`src/rtl/muldiv_pkg.sv`:
```
// -----------------------------------------------------------------------------
// muldiv_pkg
// Shared definitions for the iterative multiply/divide unit:
//   - op codes carried on i_op
//   - FSM state encoding (also visible on the o_state debug port)
//   - clog2 helper that sizes the iteration counter
//   - cond_neg helper for sign conditioning (abs / negate)
// -----------------------------------------------------------------------------
package muldiv_pkg;

  localparam logic [2:0] OP_MULT  = 3'd0;
  localparam logic [2:0] OP_MULTU = 3'd1;
  localparam logic [2:0] OP_DIV   = 3'd2;
  localparam logic [2:0] OP_DIVU  = 3'd3;
  localparam logic [2:0] OP_MADD  = 3'd4;
  localparam logic [2:0] OP_MSUB  = 3'd5;
  localparam logic [2:0] OP_MTHI  = 3'd6;
  localparam logic [2:0] OP_MTLO  = 3'd7;

  typedef enum logic [1:0] {
    ST_IDLE = 2'd0,
    ST_CALC = 2'd1,
    ST_FIX  = 2'd2
  } state_t;

  // Widest value cond_neg handles. Callers size-cast the result back to their
  // own width; two's complement negation truncated to N bits is exactly
  // negation mod 2^N, so this stays correct for any 2*WIDTH <= MAX_W.
  localparam int MAX_W = 128;

  function automatic int clog2(input int v);
    int r;
    r = 0;
    while ((1 << r) < v) r = r + 1;
    return r;
  endfunction

  // Returns -v when neg is set, v otherwise.
  function automatic logic [MAX_W-1:0] cond_neg(input logic [MAX_W-1:0] v,
                                                 input logic             neg);
    return neg ? -v : v;
  endfunction

endpackage

```
`src/rtl/muldiv_unit.sv`:
```
// -----------------------------------------------------------------------------
// muldiv_unit
// Iterative multiply/divide unit that owns the HI/LO registers.
//   MULT/MULTU/MADD/MSUB : radix-2 shift-add on magnitudes, WIDTH CALC cycles
//   DIV/DIVU             : restoring division on magnitudes, WIDTH CALC cycles
//   FIX                  : one cycle of sign correction / accumulate / commit
//   MTHI/MTLO            : written directly at the Start edge while IDLE
//
// Ports
//   i_clk          clock, rising edge
//   i_reset        asynchronous active-high reset
//   i_start        op request, honoured only in IDLE
//   i_op           op code (see muldiv_pkg)
//   i_operand_a    rs: multiplicand / dividend / MTHI-MTLO source
//   i_operand_b    rt: multiplier / divisor
//   i_cancel       flush; aborts an in-flight op, blocks a Start in IDLE
//   o_busy         high while the FSM is in CALC or FIX
//   o_done         one-cycle pulse; HI/LO already hold the result
//   o_div_by_zero  pulses with o_done for DIV/DIVU with a zero divisor
//   o_hi, o_lo     architectural HI/LO registers
//   o_state        current FSM state (debug visibility)
//
// Handshake: a request is taken on a rising edge where i_start=1, i_cancel=0
// and o_busy=0; anything offered while o_busy=1 is dropped, never queued.
// A taken iterative op produces exactly one o_done pulse WIDTH+2 cycles later
// unless it is cancelled or reset first.
// -----------------------------------------------------------------------------
module muldiv_unit
  import muldiv_pkg::*;
#(
  parameter int WIDTH       = 32,
  parameter bit ENABLE_MADD = 1'b1
) (
  input  logic             i_clk,
  input  logic             i_reset,
  input  logic             i_start,
  input  logic [2:0]       i_op,
  input  logic [WIDTH-1:0] i_operand_a,
  input  logic [WIDTH-1:0] i_operand_b,
  input  logic             i_cancel,
  output logic             o_busy,
  output logic             o_done,
  output logic             o_div_by_zero,
  output logic [WIDTH-1:0] o_hi,
  output logic [WIDTH-1:0] o_lo,
  output logic [1:0]       o_state
);

  localparam int CNT_W = clog2(WIDTH);
  localparam int W2    = 2 * WIDTH;

  // ---------------------------------------------------------------------------
  // Registers
  // ---------------------------------------------------------------------------
  state_t           r_state;
  logic [CNT_W-1:0] r_cnt;
  logic [2:0]       r_op;
  logic [WIDTH-1:0] r_b_mag;    // multiplicand magnitude / divisor magnitude
  logic [WIDTH-1:0] r_a_raw;    // raw dividend, reported in HI on divide by zero
  logic             r_neg;      // product / quotient needs negation
  logic             r_rem_neg;  // remainder takes the dividend's sign
  logic             r_div0;
  logic [WIDTH-1:0] r_p_hi;     // product high half / partial remainder
  logic [WIDTH-1:0] r_p_lo;     // multiplier bits / dividend-then-quotient bits
  logic [WIDTH-1:0] r_hi;
  logic [WIDTH-1:0] r_lo;
  logic             r_done;
  logic             r_dbz;

  // ---------------------------------------------------------------------------
  // Start decode and operand conditioning
  // ---------------------------------------------------------------------------
  logic             w_is_signed;
  logic             w_is_madd_op;
  logic             w_start_ok;
  logic             w_a_neg;
  logic             w_b_neg;
  logic [WIDTH-1:0] w_a_mag;
  logic [WIDTH-1:0] w_b_mag;
  logic             w_b_zero;

  assign w_is_signed  = (i_op == OP_MULT) || (i_op == OP_DIV) ||
                        (i_op == OP_MADD) || (i_op == OP_MSUB);
  assign w_is_madd_op = (i_op == OP_MADD) || (i_op == OP_MSUB);
  // Cancel beats Start in IDLE; with MADD disabled its ops look like a Cancel.
  assign w_start_ok   = i_start && !i_cancel && (r_state == ST_IDLE) &&
                        !(w_is_madd_op && !ENABLE_MADD);
  assign w_a_neg      = w_is_signed && i_operand_a[WIDTH-1];
  assign w_b_neg      = w_is_signed && i_operand_b[WIDTH-1];
  assign w_a_mag      = WIDTH'(cond_neg(MAX_W'(i_operand_a), w_a_neg));
  assign w_b_mag      = WIDTH'(cond_neg(MAX_W'(i_operand_b), w_b_neg));
  assign w_b_zero     = (i_operand_b == '0);

  // ---------------------------------------------------------------------------
  // One iteration of each datapath
  // ---------------------------------------------------------------------------
  logic             w_op_is_div;
  logic [WIDTH:0]   w_mul_sum;
  logic [WIDTH:0]   w_div_shift;
  logic [WIDTH:0]   w_div_trial;
  logic             w_div_ge;
  logic [WIDTH-1:0] w_step_hi;
  logic [WIDTH-1:0] w_step_lo;

  assign w_op_is_div = (r_op == OP_DIV) || (r_op == OP_DIVU);

  // Multiply: add the multiplicand when the current multiplier bit is set,
  // then shift the whole {hi,lo} pair right; product bits fill lo from the top.
  assign w_mul_sum = {1'b0, r_p_hi} + (r_p_lo[0] ? {1'b0, r_b_mag} : '0);

  // Divide: shift the next dividend bit into the partial remainder and keep
  // the subtraction when it does not borrow. The remainder is always below
  // the divisor, so WIDTH+1 bits hold the shifted value and bit WIDTH of the
  // trial difference is the borrow.
  assign w_div_shift = {r_p_hi, r_p_lo[WIDTH-1]};
  assign w_div_trial = w_div_shift - {1'b0, r_b_mag};
  assign w_div_ge    = !w_div_trial[WIDTH];

  always_comb begin
    w_step_hi = r_p_hi;
    w_step_lo = r_p_lo;
    if (w_op_is_div) begin
      w_step_hi = w_div_ge ? w_div_trial[WIDTH-1:0] : w_div_shift[WIDTH-1:0];
      w_step_lo = {r_p_lo[WIDTH-2:0], w_div_ge};
    end else begin
      w_step_hi = w_mul_sum[WIDTH:1];
      w_step_lo = {w_mul_sum[0], r_p_lo[WIDTH-1:1]};
    end
  end

  // ---------------------------------------------------------------------------
  // FIX-cycle result: sign correction, accumulate, divide-by-zero override
  // ---------------------------------------------------------------------------
  logic [W2-1:0]    w_prod;
  logic [W2-1:0]    w_acc;
  logic [WIDTH-1:0] w_quot;
  logic [WIDTH-1:0] w_rem;
  logic [WIDTH-1:0] w_fix_hi;
  logic [WIDTH-1:0] w_fix_lo;

  assign w_prod = W2'(cond_neg(MAX_W'({r_p_hi, r_p_lo}), r_neg));
  assign w_acc  = {r_hi, r_lo};
  assign w_quot = WIDTH'(cond_neg(MAX_W'(r_p_lo), r_neg));
  assign w_rem  = WIDTH'(cond_neg(MAX_W'(r_p_hi), r_rem_neg));

  // MIN / -1 needs no special case: |MIN| fits unsigned, both signs are
  // negative so the quotient MIN is not negated and the remainder is zero.
  always_comb begin
    w_fix_hi = w_prod[W2-1:WIDTH];
    w_fix_lo = w_prod[WIDTH-1:0];
    case (r_op)
      OP_MADD: {w_fix_hi, w_fix_lo} = w_acc + w_prod;
      OP_MSUB: {w_fix_hi, w_fix_lo} = w_acc - w_prod;
      OP_DIV, OP_DIVU: begin
        if (r_div0) begin
          w_fix_hi = r_a_raw;
          w_fix_lo = '1;
        end else begin
          w_fix_hi = w_rem;
          w_fix_lo = w_quot;
        end
      end
      default: ;
    endcase
  end

  // ---------------------------------------------------------------------------
  // FSM and register update
  // ---------------------------------------------------------------------------
  always_ff @(posedge i_clk or posedge i_reset) begin
    if (i_reset) begin
      r_state   <= ST_IDLE;
      r_cnt     <= '0;
      r_op      <= OP_MULT;
      r_b_mag   <= '0;
      r_a_raw   <= '0;
      r_neg     <= 1'b0;
      r_rem_neg <= 1'b0;
      r_div0    <= 1'b0;
      r_p_hi    <= '0;
      r_p_lo    <= '0;
      r_hi      <= '0;
      r_lo      <= '0;
      r_done    <= 1'b0;
      r_dbz     <= 1'b0;
    end else begin
      r_done <= 1'b0;
      r_dbz  <= 1'b0;
      case (r_state)
        ST_IDLE: begin
          if (w_start_ok) begin
            if (i_op == OP_MTHI) begin
              r_hi <= i_operand_a;
            end else if (i_op == OP_MTLO) begin
              r_lo <= i_operand_a;
            end else begin
              r_state   <= ST_CALC;
              r_cnt     <= CNT_W'(WIDTH - 1);
              r_op      <= i_op;
              r_b_mag   <= w_b_mag;
              r_a_raw   <= i_operand_a;
              r_neg     <= w_a_neg ^ w_b_neg;
              r_rem_neg <= w_a_neg;
              r_div0    <= w_b_zero;
              r_p_hi    <= '0;
              r_p_lo    <= w_a_mag;
            end
          end
        end
        ST_CALC: begin
          if (i_cancel) begin
            r_state <= ST_IDLE;
          end else begin
            r_p_hi <= w_step_hi;
            r_p_lo <= w_step_lo;
            if (r_cnt == '0) begin
              r_state <= ST_FIX;
            end else begin
              r_cnt <= r_cnt - CNT_W'(1);
            end
          end
        end
        ST_FIX: begin
          r_state <= ST_IDLE;
          if (!i_cancel) begin
            r_hi   <= w_fix_hi;
            r_lo   <= w_fix_lo;
            r_done <= 1'b1;
            r_dbz  <= w_op_is_div && r_div0;
          end
        end
        default: r_state <= ST_IDLE;
      endcase
    end
  end

  assign o_busy        = (r_state != ST_IDLE);
  assign o_done        = r_done;
  assign o_div_by_zero = r_dbz;
  assign o_hi          = r_hi;
  assign o_lo          = r_lo;
  assign o_state       = r_state;

endmodule
```
`config.mk`:
```
export PLATFORM = ihp-sg13g2
export DESIGN_NAME = muldiv_unit
export DESIGN_NICKNAME = d
export VERILOG_FILES = /design/src/rtl/muldiv_pkg.sv /design/src/rtl/muldiv_unit.sv
export SDC_FILE = /design/constraint.sdc
export NUM_CORES = 1
export LEC_CHECK = 0
export BUFFER_PORTS_ARGS = -buffer_cell sg13g2_buf_2
export CORE_ASPECT_RATIO = 0.9
export CORE_MARGIN = 24
export CORE_UTILIZATION = 52
export CTS_BUF_LIST = sg13g2_buf_8 sg13g2_buf_16
export DETAILED_ROUTE_END_ITERATION = 7
export MAX_ROUTING_LAYER = Metal4
export PLACE_DENSITY = 0.69
export SETUP_SLACK_MARGIN = 0.5
export SYNTH_ARGS = -nofsm -noshare
export SYNTH_HDL_FRONTEND = slang
export SYNTH_SLANG_ARGS = --single-unit
```
`constraint.sdc`:
```
create_clock -name i_clk -period 7.1 [get_ports i_clk]
set_input_delay 0.71 -clock i_clk [delete_from_list [all_inputs] [get_ports i_clk]]
set_output_delay 0.71 -clock i_clk [all_outputs]
set_load 0.05 [all_outputs]
```
==> impl_results.md, run 1 <==
* Outcome: completed
* Clock skew at 0.0140 ns
* WP data required at 7.22 ns
* Pins over their fanout limit at 0
* Initial DRC count at 2,448
* Reg power frac at 26.8%
* Internal at 0.00476 W
* Reg2Reg Depth at 24
* Worst min path class: reg -> reg
* Die area at 123,000 sq um
* Synth warn at 1
* Fin worst setup slack at 1.87 ns
* Comb pwr share at 61.1%
* Post-Layout Inst Area at 48,900 sq um
* Post-CTS Resized at 0
* Pleak at 2780 nW
* Area after DPL at 47,400 sq um
* Setup bufs post-CTS at 0
* CTS sink cnt at 207
* Number of diodes at 0
* H-tree levels at 2
* Fraction of layout cells with a size suffix above 1 at 4.54%
* Final min period at 5.23 ns
* Hold_buf cts at 0
* Starting Density at 52.7%
* Worst setup SP type: flip-flop
* Crit. End Element: flip-flop
* Total GRT Usage at 17.9%
* Routed wire per std cell at 30.6 microns
* Syn Nets at 4,206
* Gpl congestion at 0.661
* Via/cell ratio at 6.98
* Worst-Margin Slew at 0.928 ns
* Initial DRT Pass Iterations at 7
* Setup violators final at 0
* Total wire length at 127,000 microns
* DRC at 0
* Core area at 90,500 sq um
* Synth area leaders: dfrbpq_1, o21ai_1, xnor2_1
* Crit path depth at 24
* Grt total ovfl at 0
* Switching Fraction at 46.5%
* Highest Clock Rate at 191 MHz
* CP most frequent cell: o21ai_1
* CTS root buf: buf_16
* Slew Viols, Final at 0
* Insertion delay to the later sink of the worst-skew pair at 0.27 ns
* Mapped Cells at 4,135
* Kind of critical path: reg -> reg
* Slowest-stage cell, CP: nand4_1
* TritonCTS Buffers at 31
* First-pass GRT wire length at 190,000 microns
* Unrepaired setup endpoints after global routing: no
* Buffer and inverter count on the worst path at 2
* Final #Nets at 4,209
* IO Port Bufs at 139
* Post-layout util at 54.0%
* Die height at 335 microns
* Max-cap violations at 0
* CTS max path bufs at 3
* Yosys reg bits at 207
* Worst-path cell chain: nor3_2 -> nand4_1 -> nor4_2 -> nand2_1 -> buf_1 -> o21ai_1 -> xor2_1 -> buf_1 -> o21ai_1 -> nor4_1 -> o21ai_1 -> nor3_2 -> a221oi_1 -> nor4_1 -> nor3_2 -> nand3_1 -> a21oi_2 -> o21ai_1 -> a221oi_1 -> o21ai_1 -> nor2b_2 -> and4_1 -> a21oi_1 -> a221oi_1
* Hold_ws at 0.281 ns
* Clock power share at 12.1%
* Biggest area consumer among synthesized cells: dfrbpq_1
* CTS tree: done
* HPWL Detailed at 103,000 microns
* Well-tap cell count at 0
* Number of core rows at 75
* Yosys cell types at 36
* Crit share post-route at 73.7%
* Place WS at 2.11 ns
* Switch Pwr at 0.00415 W
* Seq/Total Area, Yosys at 21.3%
* Endpoints failing hold at 0
* Fillers at 5,500
* Mapped Area at 47,700 sq um
* Clock Pin Slew Worst Setup and Hold Paths at 0.03 ns
* Setup TNS at 0 ns
* Detail Route Antenna Nets at 0
* Initial antenna violation count at 0
* Crit Path Max Fanout at 8
* Boundary Pins at 140
* Largest net degree at the start of global routing at 9
* Die width at 367 microns
* Slew margin rel. at 63.0%
* Hold Crit Depth at 1
* Layout Area Growth over Synthesis at 2.44%
* Power Dens Cells at 182 nW/um^2
* Vias in the first global route at 27,200
* DR vias at 28,900
* Max stage delay on crit path at 0.60 ns
* Maximum vdd drop at 10.1 mV
* Crit path max-delay family: simple AND/OR/NAND/NOR gates
* Post-synth top area share at 21.3%
* Syn avg cell area at 11.5 sq um
* Arrival time at the worst endpoint at 5.35 ns
## registers in the layout (all words and copies together), names as in the netlist, 2 cells and up
name	flops
o_hi	32
o_lo	32
o_state	2
r_a_raw	32
r_b_mag	32
r_cnt	5
r_op	3
r_p_hi	32
r_p_lo	32
## power groups by stage
stage	logic (W)	clock network [W]	registers, W
after floorplan	0.00436	0	0.00236
after global routing	0.00596	0.00112	0.00243
after detailed placement	0.00530	0	0.00239
after CTS	0.00533	0.00107	0.00238
after global placement	0.00525	0	0.00239
final	0.00545	0.00107	0.00239
## placed cells by master, fill, tap and decap left out
| master | n |
|---|---|
| nand2_1 | 525 |
| o21ai_1 | 525 |
| buf_1 | 396 |
| nor2_1 | 378 |
| xnor2_1 | 311 |
| a21oi_1 | 297 |
| dfrbpq_1 | 207 |
| nand3_1 | 152 |
| buf_2 | 139 |
| inv_1 | 131 |
| xor2_1 | 112 |
| nor3_1 | 105 |
| a221oi_1 | 101 |
| a22oi_1 | 83 |
| nand2b_1 | 79 |
| a21o_1 | 78 |
| and2_1 | 73 |
| mux2_1 | 72 |
| nor2b_1 | 68 |
| or2_1 | 55 |
| nor4_1 | 44 |
| nand4_1 | 43 |
| or3_1 | 38 |
| buf_16 | 33 |
| and3_1 | 26 |
| nand3b_1 | 23 |
| or4_1 | 19 |
| and4_1 | 10 |
| nor3_2 | 6 |
| nor4_2 | 4 |
| nor2b_2 | 2 |
| nand2_2 | 1 |
| a21o_2 | 1 |
| a21oi_2 | 1 |
| nor2_2 | 1 |
## cells by family after synthesis
group           count (synthesis)  share of synthesized area [%]
compound gates               1086                           22.7
xor+xnor                      423                           12.9
buf+inv                       695                           10.9
flops                         207                           21.3
mux                            72                           2.74
simple gates                 1652                           29.5
## cells in the mapped netlist
| master | n |
|---|---|
| a21o_1 | 78 |
| a21o_2 | 1 |
| a21oi_1 | 297 |
| a21oi_2 | 1 |
| a221oi_1 | 101 |
| a22oi_1 | 83 |
| and2_1 | 73 |
| and3_1 | 26 |
| and4_1 | 10 |
| buf_1 | 467 |
| buf_2 | 67 |
| buf_4 | 28 |
| buf_8 | 3 |
| dfrbpq_1 | 207 |
| inv_1 | 130 |
| mux2_1 | 72 |
| nand2_1 | 525 |
| nand2_2 | 1 |
| nand2b_1 | 79 |
| nand3_1 | 152 |
| nand3b_1 | 23 |
| nand4_1 | 43 |
| nor2_1 | 378 |
| nor2_2 | 1 |
| nor2b_1 | 68 |
| nor2b_2 | 2 |
| nor3_1 | 105 |
| nor3_2 | 6 |
| nor4_1 | 44 |
| nor4_2 | 4 |
| o21ai_1 | 525 |
| or2_1 | 55 |
| or3_1 | 38 |
| or4_1 | 19 |
| xnor2_1 | 311 |
| xor2_1 | 112 |
## area by class of cell
type	count	area (sq um)	area share (%)
repair buffers	535	4140	8.46
clock buffers	33	1500	3.06
flip-flops and latches	207	10100	20.8
multi-input cells	3233	32400	66.3
inverters	130	708	1.45
clock inverters	1	5.44	0.0111
## metrics by stage
stage,total power [W],cells
after floorplan,0.00671,4135
after global placement,0.00764,4105
after detailed placement,0.00770,4105
after CTS,0.00879,4139
after global routing,0.00951,4139
final,0.00891,4139
## routing by layer
layer   GRT usage [%]  up-vias  wire length [microns]
Metal1              -    14100                      -
Metal2           31.9    13500                  59700
Metal3           20.5     1348                  56500
Metal4          0.505        0                  10300
Metal5              -        -                      0
## path summary, 6_finish.rpt
kind / start / to / slack, ns
worst max-delay path: r_p_lo[4] / o_hi[30] / 1.87
worst min-delay path: r_cnt[4] / o_state[1] / 0.28
worst max register to register: r_p_lo[4] / o_hi[30] / 1.87
worst min register to register: r_cnt[4] / o_state[1] / 0.28
max in group asynchronous: i_reset / r_b_mag[5] / 4.76
min in group asynchronous: i_reset / r_a_raw[27] / 0.88
Note: power is estimated with default switching activity, not from simulation.
==> run 2, diff against run 1 <==
--- a/config.mk
+++ b/config.mk
@@ -5,6 +5,7 @@
 export SDC_FILE = /design/constraint.sdc
 export NUM_CORES = 1
 export LEC_CHECK = 0
+export ABC_AREA = 1
 export BUFFER_PORTS_ARGS = -buffer_cell sg13g2_buf_2
 export CORE_ASPECT_RATIO = 0.9
 export CORE_MARGIN = 24
@@ -12,7 +13,7 @@
 export CTS_BUF_LIST = sg13g2_buf_8 sg13g2_buf_16
 export DETAILED_ROUTE_END_ITERATION = 7
 export MAX_ROUTING_LAYER = Metal4
-export PLACE_DENSITY = 0.69
+export PLACE_DENSITY = 0.7
 export SETUP_SLACK_MARGIN = 0.5
 export SYNTH_ARGS = -nofsm -noshare
 export SYNTH_HDL_FRONTEND = slang
==> constraint.sdc (replaced) <==
create_clock -name i_clk -period 5.3 [get_ports i_clk]
set_input_delay 0.53 -clock i_clk [delete_from_list [all_inputs] [get_ports i_clk]]
set_output_delay 0.53 -clock i_clk [all_outputs]
set_load 0.05 [all_outputs]
==> run 2 against run 1 <==
  * Synthesized cell count shrank 11%
  * Non-clock buffer count increased by 74
  * Area after synthesis shrank 18%
  * Core utilization up 5.3 points
  * First-iteration DRC count fell by 31%
  * Cell count fell by 1.6%
  * Setup slack worse by 1.4 ns
  * Sequential cell count did not move
  * Die area is 15% lower
  * Global-route usage shrank 1.1 points
  * Via count shrank 11%
  * Critical path depth grew 23
==> impl_results.md, run 2 <==
* Via/cell ratio at 6.30 (-9.7%)
* Hold_buf cts at 0 (unchanged)
* Slew Viols, Final at 0 (unchanged)
* Setup TNS at 0 ns (unchanged)
* Endpoints failing hold at 0 (unchanged)
* Worst min path class: reg -> reg
* Number of diodes at 0 (unchanged)
* XOR/XNOR Fraction of Synth Area at 4.87% (-8.0 points)
* Syn Nets at 3,742 (-11%)
* Mapped Cells at 3,671 (-11%)
* WP data required at 5.44 ns (-1.78 ns)
* Initial DRC count at 1,680 (-31%)
* Starting Density at 52.8% (+0.083 points)
* Setup violators final at 0 (unchanged)
* Total wire length at 103,000 microns (-19%)
* Arrival time at the worst endpoint at 4.99 ns (-0.36 ns)
* Routed wire per std cell at 25.2 microns (-18%)
* Fraction of synthesized area in multiplexers at 0% (-2.7 points)
* Layout Area Growth over Synthesis at 12.4%
* Largest net degree at the start of global routing at 9 (unchanged)
* Clock Pin Slew Worst Setup and Hold Paths at 0.03 ns (about the same)
* Slew margin rel. at 73.0% (+10 points)
* Final #Nets at 4,142 (-1.6%)
* Syn avg cell area at 10.7 sq um (-7.1%)
* Fraction of layout cells with a size suffix above 1 at 11.8% (+7.2 points)
* DRC at 0 (unchanged)
* Slowest-stage cell, CP: xnor2_1
* H-tree levels at 2 (unchanged)
* Insertion delay to the later sink of the worst-skew pair at 0.26 ns (about the same)
* Gpl congestion at 0.682 (+3.2%)
* Seq/Total Area, Yosys at 25.8% (+4.5 points)
* Biggest area consumer among synthesized cells: dfrbpq_1
* Detail Route Antenna Nets at 0 (unchanged)
* Well-tap cell count at 0 (unchanged)
* Mapped Area at 39,300 sq um (-18%)
* Most frequent cells in the layout: inv_1, nand2_1, a21oi_1
* Grt total ovfl at 0 (unchanged)
* Power Dens Cells at 262 nW/um^2 (+44%)
* IO Port Bufs at 139 (unchanged)
* Simple-gate share of the synthesized area at 34.1% (+4.6 points)
* CP most frequent cell: buf_1
* CTS tree: done
* Multi-input gate area at 25,000 sq um (-23%)
* Number of core rows at 68 (-9.3%)
* Worst-Margin Slew at 0.678 ns (-0.250 ns)
* CTS root buf: buf_16
* Pleak at 2050 nW (-26%)
* Die area at 104,000 sq um (-15%)
* Fillers at 4,479 (-19%)
* Total GRT Usage at 16.8% (-1.1 points)
* Synth Flop Type: dfrbpq_1
* Complex-gate fraction of the synthesized area at 23.4% (+0.64 points)
* DP Cell Count at 3,814 (-7.1%)
* TritonCTS Buffers at 31 (unchanged)
* Most common cell in the netlist: nand2_1
* Outcome: completed
* Non-Filler Instances at 4,072 (-1.6%)
* Core area at 74,500 sq um (-18%)
* Max stage delay on crit path at 0.23 ns (-0.37 ns)
* Yosys reg bits at 207 (unchanged)
* Synth area leaders: dfrbpq_1, a21oi_1, nand2_1
* DR vias at 25,600 (-11%)
* Crit. End Element: flip-flop
* HPWL Detailed at 80,800 microns (-21%)
* CTS max path bufs at 3 (unchanged)
* Unrepaired setup endpoints after global routing: yes
* First-pass GRT wire length at 153,000 microns (-19%)
* Max-cap violations at 0 (unchanged)
* Post-synth top area share at 25.8% (+4.5 points)
* Crit Path Max Fanout at 6 (-2)
* Boundary Pins at 140 (unchanged)
* Synth top cells by count: nand2_1, inv_1, a21oi_1
* Pins over their fanout limit at 0 (unchanged)
* Final min period at 4.85 ns (-0.380 ns)
* Highest Clock Rate at 206 MHz (+7.8%)
* Register area at 10,100 sq um (about the same)
* Largest family of logic cells by synthesized area: simple AND/OR/NAND/NOR gates
* CTS sink cnt at 207 (unchanged)
* Clock skew at 0.00911 ns (-0.00487 ns)
* Worst setup SP type: flip-flop
* Initial DRT Pass Iterations at 5 (-2)
* Die height at 309 microns (-7.9%)
* Initial antenna violation count at 0 (unchanged)
* Crit share post-route at 91.6% (+18 points)
* Kind of critical path: reg -> reg
* Yosys cell types at 34 (-5.6%)
* Vias in the first global route at 24,400 (-10%)
* Maximum vdd drop at 11.0 mV (+9.6%)
* Die width at 338 microns (-8.0%)
* Synth warn at 1 (unchanged)
[run 2: cell types whose count changed after synthesis, moves of 97 or more]
cell	before	now
o21ai_1	525	333
nand3_1	152	305
nand2_2	1	98
a21oi_1	297	474
buf_1	467	213
xnor2_1	311	111
inv_1	130	478
[run 2: critical path: cells and delay by family, from the launching register on]
kind                      cells  cell delay, ns
buffers and inverters        23            1.62
DFF                           1            0.20
AOI/OAI and AO/OA             1            0.07
and+or+nand+nor              22            2.63
xor gates and xnor gates      1            0.23
[run 2: repair_timing]
action | 4_1_cts | 5_1_grt
setup buffers | 71 | 153
pin swaps | 38 | 75
endpoints found under the setup margin | 22 | 53
endpoints found under the hold margin | 0 | 0
gates resized for setup | 33 | 122
[run 2: logic make-up (layout without fill, tap and decap cells)]
group                     Yosys count  count (layout)
and+or+nand+nor                  1623            1623
AOI/OAI and AO/OA                 971             971
buffers and inverters             738            1139
DFF                               207             207
xor gates and xnor gates          132             132
[run 2: metal layers]
layer   track usage (%)  up-vias  routed length (microns)
Metal1                -    13000                        -
Metal2             28.2    11700                    48000
Metal3             20.8      994                    47500
Metal4            0.357        0                     7020
Metal5                -        -                        0
[run 2: where the power goes]
group	internal, W	switching (W)
sequential	0.00275	0.000333
combinational	0.00246	0.00461
clock	0.000907	0.000527
total	0.00611	0.00547
[run 2: final cells by class]
| type | count | area share [%] |
|---|---|---|
| timing repair buffer | 609 | 10.8 |
| sequential | 207 | 22.9 |
| inverter | 496 | 6.28 |
| clock buffer | 33 | 3.38 |
| clock inverter | 1 | 0.0123 |
| multi-input combinational | 2726 | 56.6 |
[run 2: final timing paths]
kind / startpoint / to / slack (ns) / depth (start not counted)
max: r_p_lo[2] / o_hi[0] / 0.45 / 47
min: r_a_raw[15] / r_a_raw[15] / 0.29 / 2
max reg2reg: r_p_lo[2] / o_hi[0] / 0.45 / 47
min reg2reg: r_a_raw[15] / r_a_raw[15] / 0.29 / 2
max in group asynchronous: i_reset / o_lo[22] / 3.41 / 7
min in group asynchronous: i_reset / r_p_hi[29] / 0.69 / 3
[run 2: metrics by stage]
step           setup WS, ns  utilization [%]  total power, W  hold WS, ns  instance area, sq um
6_report              0.447             59.3          0.0116        0.290                 44200
5_1_grt               0.102             59.3          0.0124        0.301                 44200
2_1_floorplan         0.994                -         0.00788        0.268                 39300
4_1_cts               0.492             57.2          0.0108        0.292                 42600
3_3_place_gp          0.240             54.3         0.00914        0.280                 40500
3_5_place_dp         0.0919             54.3         0.00920        0.284                 40500
